$ cat src/rtl/oram_pkg.sv
// Shared widths, request record and sequencer state encoding for the ORAM front-end.
package oram_pkg;

   localparam int A = 8;
   localparam int D = 6;
   localparam int W = 8 * A;

   typedef struct packed {
      logic [D-1:0] block;
      logic [W-1:0] wdata;
      logic         rw;
   } oram_req_t;

   typedef enum logic [1:0] {
      IDLE  = 2'd0,
      ISSUE = 2'd1,
      WAIT  = 2'd2,
      RESP  = 2'd3
   } oram_fsm_t;

endpackage

$ cat src/rtl/oram_req_fifo.sv
// Synchronous request FIFO; pushes when full and pops when empty are dropped.
module oram_req_fifo
   import oram_pkg::*;
#(
   parameter int DEPTH = 4
) (
   input  logic                     clk,
   input  logic                     rst,
   input  logic                     push,
   input  logic                     pop,
   input  oram_req_t                din,
   output oram_req_t                dout,
   output logic                     full,
   output logic                     empty,
   output logic [$clog2(DEPTH):0]   count
);

   localparam int PW = $clog2(DEPTH);

   oram_req_t        mem [DEPTH];
   logic [PW-1:0]    wr_ptr;
   logic [PW-1:0]    rd_ptr;
   logic             do_push;
   logic             do_pop;

   assign full    = (count == (PW+1)'(DEPTH));
   assign empty   = (count == '0);
   assign do_push = push && !full;
   assign do_pop  = pop && !empty;
   assign dout    = mem[rd_ptr];

   // pointers are exactly PW bits wide, so wrap is the natural overflow
   always_ff @(posedge clk or negedge rst) begin
      if (!rst) begin
         wr_ptr <= '0;
         rd_ptr <= '0;
         count  <= '0;
      end else begin
         if (do_push) wr_ptr <= wr_ptr + 1'b1;
         if (do_pop)  rd_ptr <= rd_ptr + 1'b1;
         case ({do_push, do_pop})
            2'b10:   count <= count + 1'b1;
            2'b01:   count <= count - 1'b1;
            default: count <= count;
         endcase
      end
   end

   always_ff @(posedge clk) begin
      if (do_push) mem[wr_ptr] <= din;
   end

endmodule

$ cat src/rtl/oram_req_sequencer.sv
// Client-facing request sequencer: queues requests and drives the ORAM core one access at a time.
//
// state | meaning
// IDLE  | waiting for a queued request; pops the FIFO head into the issue register
// ISSUE | one-cycle input_ready pulse to the core; timer cleared
// WAIT  | waiting for core output_ready or timeout
// RESP  | response presented to client until resp_ready
module oram_req_sequencer
   import oram_pkg::*;
#(
   parameter int FIFO_DEPTH = 4,
   parameter int TIMEOUT    = 1024
) (
   input  logic                          clk,
   input  logic                          rst,
   input  logic                          req_valid,
   output logic                          req_ready,
   input  logic [D-1:0]                  req_block,
   input  logic [W-1:0]                  req_wdata,
   input  logic                          req_rw,
   output logic                          resp_valid,
   input  logic                          resp_ready,
   output logic [W-1:0]                  resp_rdata,
   output logic                          resp_rw,
   output logic [D-1:0]                  resp_block,
   output logic                          resp_error,
   output logic [D-1:0]                  oram_block,
   output logic [W-1:0]                  oram_wdata,
   output logic                          oram_rw,
   output logic                          oram_input_ready,
   input  logic [W-1:0]                  oram_r_value,
   input  logic                          oram_output_ready,
   output logic                          busy,
   output logic [$clog2(FIFO_DEPTH):0]   pending
);

   localparam int              TW     = $clog2(TIMEOUT) + 1;
   localparam logic [TW-1:0]   T_LAST = TW'(TIMEOUT - 1);
   localparam logic [TW-1:0]   T_MAX  = '1;

   oram_fsm_t   state;
   logic [TW-1:0] timer;
   oram_req_t   fifo_din;
   oram_req_t   fifo_head;
   logic        fifo_full;
   logic        fifo_empty;
   logic        fifo_push;
   logic        fifo_pop;

   assign fifo_din  = '{block: req_block, wdata: req_wdata, rw: req_rw};
   assign req_ready = !fifo_full;
   assign fifo_push = req_valid && req_ready;
   assign fifo_pop  = (state == IDLE) && !fifo_empty;
   assign busy      = (state != IDLE) || !fifo_empty;

   oram_req_fifo #(
      .DEPTH (FIFO_DEPTH)
   ) u_fifo (
      .clk   (clk),
      .rst   (rst),
      .push  (fifo_push),
      .pop   (fifo_pop),
      .din   (fifo_din),
      .dout  (fifo_head),
      .full  (fifo_full),
      .empty (fifo_empty),
      .count (pending)
   );

   always_ff @(posedge clk or negedge rst) begin
      if (!rst) begin
         state            <= IDLE;
         timer            <= '0;
         oram_block       <= '0;
         oram_wdata       <= '0;
         oram_rw          <= 1'b0;
         oram_input_ready <= 1'b0;
         resp_valid       <= 1'b0;
         resp_rdata       <= '0;
         resp_rw          <= 1'b0;
         resp_block       <= '0;
         resp_error       <= 1'b0;
      end else begin
         case (state)
            IDLE: begin
               if (!fifo_empty) begin
                  oram_block       <= fifo_head.block;
                  oram_wdata       <= fifo_head.wdata;
                  oram_rw          <= fifo_head.rw;
                  oram_input_ready <= 1'b1;
                  state            <= ISSUE;
               end
            end
            ISSUE: begin
               oram_input_ready <= 1'b0;
               timer            <= '0;
               state            <= WAIT;
            end
            WAIT: begin
               // a completion arriving on the timeout cycle still counts as success
               if (oram_output_ready) begin
                  resp_rdata <= oram_rw ? '0 : oram_r_value;
                  resp_error <= 1'b0;
                  resp_rw    <= oram_rw;
                  resp_block <= oram_block;
                  resp_valid <= 1'b1;
                  state      <= RESP;
               end else if (timer == T_LAST) begin
                  resp_rdata <= '0;
                  resp_error <= 1'b1;
                  resp_rw    <= oram_rw;
                  resp_block <= oram_block;
                  resp_valid <= 1'b1;
                  state      <= RESP;
               end else if (timer != T_MAX) begin
                  timer <= timer + 1'b1;
               end
            end
            RESP: begin
               if (resp_ready) begin
                  resp_valid <= 1'b0;
                  state      <= IDLE;
               end
            end
            default: state <= IDLE;
         endcase
      end
   end

endmodule

$ cat config.mk
export PLATFORM = asap7
export DESIGN_NAME = oram_req_sequencer
export DESIGN_NICKNAME = d
export VERILOG_FILES = /design/src/rtl/oram_pkg.sv /design/src/rtl/oram_req_fifo.sv /design/src/rtl/oram_req_sequencer.sv
export SDC_FILE = /design/constraint.sdc
export NUM_CORES = 1
export LEC_CHECK = 0
export BUFFER_PORTS_ARGS = -buffer_cell BUFx3_ASAP7_75t_R
export CAP_MARGIN = 5
export CORE_ASPECT_RATIO = 0.7
export CORE_MARGIN = 1
export CORE_UTILIZATION = 35
export CORNER = BC
export CTS_CLUSTER_DIAMETER = 40
export DETAILED_ROUTE_END_ITERATION = 6
export GPL_TIMING_DRIVEN = 0
export SLEW_MARGIN = 20
export SYNTH_ARGS = -nofsm -noshare
export SYNTH_HDL_FRONTEND = slang
export SYNTH_HIERARCHICAL = 1
export SYNTH_MINIMUM_KEEP_SIZE = 0
export SYNTH_SLANG_ARGS = --single-unit
$ cat constraint.sdc
# times in ps, capacitances in fF
create_clock -name clk -period 792 [get_ports clk]
set_input_delay 39.6 -clock clk [delete_from_list [all_inputs] [get_ports clk]]
set_output_delay 39.6 -clock clk [all_outputs]
set_load 0.5 [all_outputs]
[Word level (Yosys, flattened, before mapping)]
Memory sizes are Yosys's and may differ from the RTL's. A register that Yosys moved wholly into a read port is not among the register bits.
Cells that the tools add are included.
Word-level totals
  bits in registers: 94
  memory bits (writable): 284
  input port bits: 140
  output and inout port bits: 150
  word-level logic and storage cells: 80
  memories kept: 1
Memories
  u_fifo.mem: words 4, width 71, read ports 1, clocked after Yosys merged registers in 1, wr ports 1, line oram_req_fifo.sv:20  | oram_req_t mem [DEPTH];
Operators by class
  $add $sub $neg: 5
  equality and inequality tests: 14
  muxes and demuxes: 26
  bitwise logic cells: 1
  reduce and logical (&&, ||, !) cells: 22
Operators by type and width (count)
  $mux W64: 3
  $mux W11: 3
  $pmux W11 S2: 1
  $mux W6: 2
  $reduce_bool A2 Y1: 6
  $add A11 B1 Y11 const B: 1
  $eq A11 B10 Y1 const B: 1
  $ne A11 B11 Y1 const B: 1
  $ne A2 B2 Y1 const B: 5
  $mux W1: 9
  $mux W2: 4
  $pmux W2 S4: 1
  $eq A2 B2 Y1 const B: 3
  $pmux W3 S2: 1
  $reduce_and A2 Y1: 3
  $reduce_and A3 Y1: 2
  $add A2 B1 Y2 const B: 2
  $eq A2 B1 Y1 const B: 2
  $logic_and A1 B1 Y1: 4
  $pmux W1 S2: 2
  $reduce_and A4 Y1: 1
  $add A3 B1 Y3 const B: 1
  $eq A3 B3 Y1 const B: 1
  $logic_not A1 Y1: 3
  other kinds (6): 6

[Longest topological paths before layout]
Gate-level depths: netlist of the first run.
  depth in word-level cells: 6
  gate-level depth with buffers: 12
  depth with buffers taken out: 8

[Modules after synthesis]
Netlist of the first run, hierarchy kept.
Modules (own cells, without submodules)
  oram_req_fifo: instances 1, cells an instance 1516, area an instance 191.727 sq um, seq. area each 85.468 sq um
  oram_req_sequencer: instances 1, cells an instance 731, area an instance 108.504 sq um, seq. area each 59.895 sq um

[Least setup slack after synthesis of the first run]
No wires, ideal clock.
  path kind: register to register
  start point: reg u_fifo.count[2]
  end point: reg u_fifo.count[2]
  library setup time: 5.9 ps
  arrival time: 255.9 ps
  required time: 786.1 ps
  setup slack: 530.1 ps
  cell stages (with the launch flop): 10
  buffers on the path: 4
  period minus slack after synthesis: 261.9 ps
  cells stage by stage: DFFASRHQNx1 -> BUFx2 -> AND3x1 -> BUFx2 -> NOR2x1 -> BUFx2 -> BUFx2 -> OR3x1 -> OR3x1 -> OA211x2
Between the ends
  word-level cells in the longest chain between the ends: 6
  elaborated cells between the ends (all ways): 14
  classes of those cells: 2 x add/sub; 3 x eq/ne; 1 x mux; 8 x reduce/logical
RTL lines
  start: declaration: line oram_req_fifo.sv:15  | output logic [$clog2(DEPTH):0] count
  start signal: assignment: line oram_req_fifo.sv:42  | 2'b10: count <= count + 1'b1;
  start signal: assignment: line oram_req_fifo.sv:43  | 2'b01: count <= count - 1'b1;
  start signal: assignment: line oram_req_fifo.sv:44  | default: count <= count;
  $logic_not A3 Y1 (*): line oram_req_fifo.sv:27  | assign empty = (count == '0);
  named net fifo_empty: line oram_req_sequencer.sv:46  | logic fifo_empty;
  $logic_not A1 Y1 (*): line oram_req_sequencer.sv:53  | assign fifo_pop = (state == IDLE) && !fifo_empty;
  $logic_and A1 B1 Y1 (*): line oram_req_sequencer.sv:53
  named net fifo_pop: line oram_req_sequencer.sv:48  | logic fifo_pop;
  $logic_and A1 B1 Y1 (*): line oram_req_fifo.sv:29  | assign do_pop = pop && !empty;
  $eq A2 B1 Y1 or $eq A2 B2 Y1 (tied branches): line oram_req_fifo.sv:41  | case ({do_push, do_pop})
  $pmux W3 S2 or $reduce_bool A2 Y1 (tied branches)
The timed path passes the listed nets; every way through them passes the cells marked *.
A chain may end at the register's enable or synchronous reset.

[Worst setup path in the final report of the first run]
Ends and elaborated chain as after synthesis.

==> impl_metrics.toml, run 1 <==
[global_route]
grt_pass1_vias = 21630
grt_usage = 0.09762
grt_max_degree = 67
grt_pass1_wl_um = 12160
grt_overflow = 0

[layout]
postLayoutCoreUtil = 0.4458
fin_cells = 3355
n_antenna_cell = 0
multi_input_area_um2 = 124.4
regArea_um2 = 145.4
drive_gt1_frac = 0.3854
fillers = 4255
area_growth_syn_to_layout_pct = 26.05
final_nets = 3252

[floorplanning]
rows = 90
die-area_um2 = 980.8
die_w_um = 37.01
initial_core_util = 0.3536
core-area_um2 = 849.0
io_pins = 290
die_h_um = 26.50

[setup_path]
critical_path.top_delay_family = "buffers and inverters"
critPathRequiredTime_ps = 863
crit_buf_inv = 4
arrival_ps = 410
cpMostUsedCell = "BUFx2"
cp-start-kind = "flip-flop"
cpPeakStageDelay_ps = 47
crit_chain = "BUFx2, AND3x1, BUFx2, NOR2x1, BUFx2, BUFx2, OR3x1, OR3x1, OA211x2"
crit_path_max_fanout = 14
cpMaxStageDelayCell = "BUFx2"
end_kind = "flip-flop"
crit_type = "flip-flop to flip-flop"

[logic_synthesis]
yosys.area.top_type = "DFFHQNx1"
netlist_instances = 2247
synth_cell_type_count = 35
synth_top_area_share = 0.2758
ys_ff_latch = 449
yosys_warnings = 33
synth_ff_type = "DFFHQNx1"
ys_top_cells_by_area = "DFFHQNx1, DFFASRHQNx1, AO21x1, NOR2x1, AO21x2"
synth-async-reset-ratio = 0.3675
yosysSeqAreaShare = 0.4842
syn_area_per_cell_um2 = 0.1336
syn_area_um2 = 300.2

[detailed_routing]
firstDrtPassIters = 4
drt_wl_total_um = 8167
wire_per_inst_um = 2.434
drt_iter0_drc = 401
ant_nets = 0
drc = 0
viasPerCell = 6.981
vias = 23420

[sta]
slew_viol_final = 0
max_slew_margin = 0.5032
worst_clock_skew_ps = 8.211
period_needed_ps = 339.2
rsz0062_at_grt = "false"
fmax_ghz = 2.948
setup_ws_ps = 452.8
finalSetupViolations = 0
finalHoldViolCount = 0
fin_setup_tns_ps = 0
finalCritPeriodShare = 0.4282
tightest_slew_ps = 159.0

[placed_design]
port_buffers = 289
gpl.final_weighted_congestion = 0.5739
dp_hpwl_um = 5761
place_ws_ps = 455.1
placed_cells = 2928

[clock_tree]
cts_resized = 0
postCtsSetupBuffers = 0
clk_path_buf_depth = 3
clock_sinks = 449
cts_max_level = 1
cts_root_buffer = "BUFx8"
clk_pin_slew_ps = 18
cts_tree = "done"
numCtsBuffers = 23
clkLatencyLatePin_ps = 76

[run_status]
status = "finished clean"

[pwr]
power.share.switching = 0.3517
p_leak_nw = 211.2
finalPower_w = 0.004949
internal_power_w = 0.003208
peakVddDrop_mv = 2.815
power.share.sequential = 0.367
p_comb_frac = 0.502
clkPwrFrac = 0.131
p_switching_w = 0.001741
power_density_mw_per_mm2 = 13080

[run]
maxCapViolCount = 0

[worst_hold_path]
worstHoldPathType = "input pin to flip-flop"
-- synthesized netlist by cell type, types with 3 or more instances --
cell type,n
AO21x1,363
INVx1,305
NOR2x1,297
DFFHQNx1,284
DFFASRHQNx1,165
NAND2x1,148
AO21x2,132
BUFx2,104
OA21x2,82
AND3x1,78
OA211x2,77
AND4x1,70
BUFx3,41
BUFx6f,15
BUFx12f,14
OR3x1,12
OAI21x1,10
AND2x2,8
AOI211x1,6
NOR3x1,6
XNOR2x2,4
AND5x1,3
AOI21x1,3
-- metrics by stage --
step / instance area [um2] / hold WS [ps]
6_report: 378.5 / 2.705
3_3_place_gp: 339.2 / 40.82
5_1_grt: 378.5 / 0.3888
3_5_place_dp: 340.2 / 36.45
4_1_cts: 378.2 / 0.01813
2_1_floorplan: 307.4 / 22.70
-- power by group through the flow --
stage / clock, W / sequential [W] / combinational (W)
after global placement: 0 / 0.00184 / 0.00235
final: 0.000649 / 0.00182 / 0.00248
after floorplan: 0 / 0.00182 / 0.00187
after detailed placement: 0 / 0.00185 / 0.00237
after global routing: 0.000680 / 0.00184 / 0.00260
after CTS: 0.000657 / 0.00182 / 0.00248
-- placed cells by master, fill, tap and decap left out, drive strengths merged, types with 77 or more instances in the layout --
master and instances:
TIEHI 165, DFFHQN 284, AO21 495, BUF 885
INV 312, OA21 82, NOR2 297, DFFASRHQN 165
OA211 77, NAND2 150, AND3 78
-- timing repair --
action | in CTS | in global routing
hold buffers | 381 | 4
setup endpoints to repair | 0 | 0
hold endpoints to repair | 420 | 5
-- final cells by class --
cell class                      instances  share of cell area
Buffer                                174             0.04500
Tie cell                              165             0.01907
Tap cell                              226             0.01741
Multi-Input combinational cell       1317              0.3287
Sequential cell                       449              0.3841
Inverter                              305             0.03525
Timing Repair Buffer                  677              0.1436
Clock inverter                          8            0.002851
Clock buffer                           34             0.02400
-- worst min-delay path: cells and delay by family --
family	cells	cell delay [ps]
buf+inv	3	38
compound gates	1	15
-- metal layers --
metal / GRT usage / vias to the layer above / wire length (um)
M7: 0 / - / 0
M6: 0 / 0 / 0
M5: 0.01348 / 0 / 183
M4: 0.02708 / 185 / 969
M3: 0.1907 / 1573 / 3714
M2: 0.2454 / 12800 / 3299
M1: - / 8866 / -
-- state kept, by name, indices dropped and copies added, names as in the netlist --
register          flops
u_fifo/mem          284
oram_wdata           64
resp_rdata           64
timer                11
oram_block            6
resp_block            6
u_fifo/count          3
state                 2
u_fifo/rd_ptr         2
u_fifo/wr_ptr         2
oram_input_ready      1
oram_rw               1
resp_error            1
resp_rw               1
resp_valid            1
-- final timing paths --
check / from / to / slack [ps] / cells after the start
hold reg to reg: resp_error / resp_error / 42 / 1
hold / removal: req_wdata[33] / u_fifo/mem[0][34] / 3 / 4
max in group asynchronous: rst / oram_wdata[9] / 628 / 8
setup reg to reg: u_fifo/count[2] / u_fifo/count[2] / 453 / 9
min in group asynchronous: rst / resp_rdata[4] / 6 / 5
setup / recovery: u_fifo/count[2] / u_fifo/count[2] / 453 / 9
-- cells by family after synthesis --
logic type,after synthesis,share of synthesized area
AOI/OAI and AO/OA,679,0.2207
xor gates and xnor gates,6,0.003205
buffers and inverters,479,0.1012
DFF,449,0.4842
other,2,0.0002914
and+or+nand+nor,632,0.1905
No activity file was read; power rests on OpenSTA's default activity.
==> inputs of run 2 (changes only) <==
--- a/config.mk
+++ b/config.mk
@@ -5,6 +5,7 @@
 export SDC_FILE = /design/constraint.sdc
 export NUM_CORES = 1
 export LEC_CHECK = 0
+export ABC_AREA = 1
 export BUFFER_PORTS_ARGS = -buffer_cell BUFx3_ASAP7_75t_R
 export CAP_MARGIN = 5
 export CORE_ASPECT_RATIO = 0.7
==> constraint.sdc (replaced) <==
# times in ps, capacitances in fF
create_clock -name clk -period 349 [get_ports clk]
set_input_delay 17.45 -clock clk [delete_from_list [all_inputs] [get_ports clk]]
set_output_delay 17.45 -clock clk [all_outputs]
set_load 0.5 [all_outputs]
==> impl_metrics.toml, run 2 <==
[sta]
setup_ws_ps = 44.07
fin_setup_tns_ps = 0
tightest_slew_ps = 226.2
period_needed_ps = 304.9
rsz0062_at_grt = "false"
finalCritPeriodShare = 0.8737
worst_clock_skew_ps = 9.859
finalHoldViolCount = 0
max_slew_margin = 0.2931
finalSetupViolations = 0
fmax_ghz = 3.279
slew_viol_final = 0

[pwr]
power_density_mw_per_mm2 = 29700
p_leak_nw = 208.4
peakVddDrop_mv = 7.493
finalPower_w = 0.01132

[placed_design]
dp_hpwl_um = 5369
gpl.final_weighted_congestion = 0.5711
port_buffers = 289
place_ws_ps = 44.18

[global_route]
grt_pass1_wl_um = 11820
grt_max_degree = 62
grt_busiest_layer = "M2"
grt_usage = 0.09731
use_m3 = 0.1925
grt_pass1_vias = 21470
m4_usage = 0.01878
grt_overflow = 0
grtUsagem2 = 0.2477

[layout]
area_growth_syn_to_layout_pct = 32.94
layout_common_cells = "BUFx2, AO21x1, BUFx3"
top_regs = "u_fifo/mem: 284 flops, oram_wdata: 64 flops, resp_rdata: 64 flops"
drive_gt1_frac = 0.4001
n_antenna_cell = 0
largest_register = "u_fifo/mem"
final_nets = 3350
largest_reg_flops = 284
layout_commonest_cell = "BUFx2"

[floorplanning]
die_w_um = 36.20
core-area_um2 = 810.9
initial_core_util = 0.3535
die-area_um2 = 939.2
io_pins = 290
rows = 88
die_h_um = 25.94

[clock_tree]
numCtsBuffers = 23
cts_root_buffer = "BUFx8"
cts_max_level = 1
clk_path_buf_depth = 3
clock_sinks = 449
clkLatencyLatePin_ps = 74
clk_pin_slew_ps = 25
cts_tree = "done"

[detailed_routing]
viasPerCell = 6.760
drt_iter0_drc = 383
firstDrtPassIters = 4
wire_per_inst_um = 2.273
drt_wl_total_um = 7837
vias = 23310
drc = 0
ant_nets = 0

[logic_synthesis]
synth_ff_type = "DFFHQNx1"
ys_top_cells_by_area = "DFFHQNx1, DFFASRHQNx1, AO21x1, NOR2x1, NAND2x1"
synth_cell_type_count = 25
netlist_instances = 2104
yosys.area.top_type = "DFFHQNx1"
ys_top_cells_by_count = "AO21x1, DFFHQNx1, NOR2x1"
ys_ff_latch = 449
yosys_warnings = 33
yosysMostFrequentCell = "AO21x1"
synth-async-reset-ratio = 0.3675
syn_area_um2 = 286.6
yosysSeqAreaShare = 0.5072
syn_area_per_cell_um2 = 0.1362
synth_top_area_share = 0.2889

[setup_path]
crit_path_max_fanout = 11
critPathRequiredTime_ps = 412
cp-start-kind = "flip-flop"
end_kind = "flip-flop"
crit_type = "flip-flop to flip-flop"
arrival_ps = 368

[run]
maxCapViolCount = 0

[run_status]
status = "finished clean"

[worst_hold_path]
worstHoldPathType = "input pin to flip-flop"
## run 2: timing repair
action	in CTS	in global routing
hold buffers	568	58
setup buffers	0	0
gates resized for setup	0	0
hold endpoints to repair	487	21
## run 2: power by group
| group | leakage, nW | internal [W] | switching (W) |
|---|---|---|---|
| sequential | 60.7 | 0.00355 | 0.000619 |
| combinational | 139 | 0.00311 | 0.00271 |
| clock | 8.31 | 0.000640 | 0.000698 |
| total | 208 | 0.00729 | 0.00402 |
## run 2: final timing paths
| check | cells after the start | from | to | slack (ps) |
|---|---|---|---|---|
| setup / recovery | 8 | u_fifo/count[2] | u_fifo/count[0] | 44 |
| hold / removal | 6 | req_wdata[42] | u_fifo/mem[0][43] | 3 |
| setup reg to reg | 8 | u_fifo/count[2] | u_fifo/count[0] | 44 |
| hold reg to reg | 2 | u_fifo/mem[0][66] | u_fifo/mem[0][66] | 44 |
| max in group asynchronous | 7 | rst | oram_wdata[48] | 230 |
| min in group asynchronous | 6 | rst | oram_wdata[44] | 6 |
## run 2: kinds of logic after synthesis
kind of cell | after synthesis | share of synthesized area
other cells | 2 | 0.0003052
xor+xnor | 6 | 0.003357
flops | 449 | 0.5072
simple gates | 554 | 0.1754
compound gates | 762 | 0.2439
buf+inv | 331 | 0.06984
## run 2: area by class of cell
| cell class | count | area [um2] |
|---|---|---|
| tie cells | 165 | 7.217 |
| clock buffers | 32 | 7.844 |
| well taps | 221 | 6.444 |
| repair buffers | 918 | 71.91 |
| plain buffers | 154 | 12.26 |
| fillers | 3976 | 429.8 |
| flip-flops and latches | 449 | 145.4 |
| multi-input cells | 1322 | 121.1 |
| clock inverters | 10 | 1.094 |
| inverters | 177 | 7.757 |
## run 2: through the flow
stage / util / cell area [um2] / instances / hold WS, ps
2_1_floorplan: - / 293.7 / 2267 / 0.5465
3_3_place_gp: 0.4014 / 325.5 / 2777 / 35.26
3_5_place_dp: 0.4026 / 326.5 / 2780 / 35.39
4_1_cts: 0.4647 / 376.8 / 3390 / -38.54
5_1_grt: 0.4699 / 381.0 / 3448 / 0.4232
6_report: 0.4699 / 381.0 / 3448 / 2.635
## run 2: layer usage
metal / part of all wire / wire (um)
M6: 0 / 0
M3: 0.47 / 3654
M4: 0.095 / 745
M5: 0.026 / 207
M2: 0.41 / 3230
M7: 0 / 0
## run 2: critical path, stage by stage, from the launching register on
cell         delay, ps
DFFASRHQNx1         56
INVx2               20
NOR2x1              24
NOR2x2              26
BUFx2               38
BUFx2               33
OAI21x1             28
XOR2x2              34
XOR2x2              24
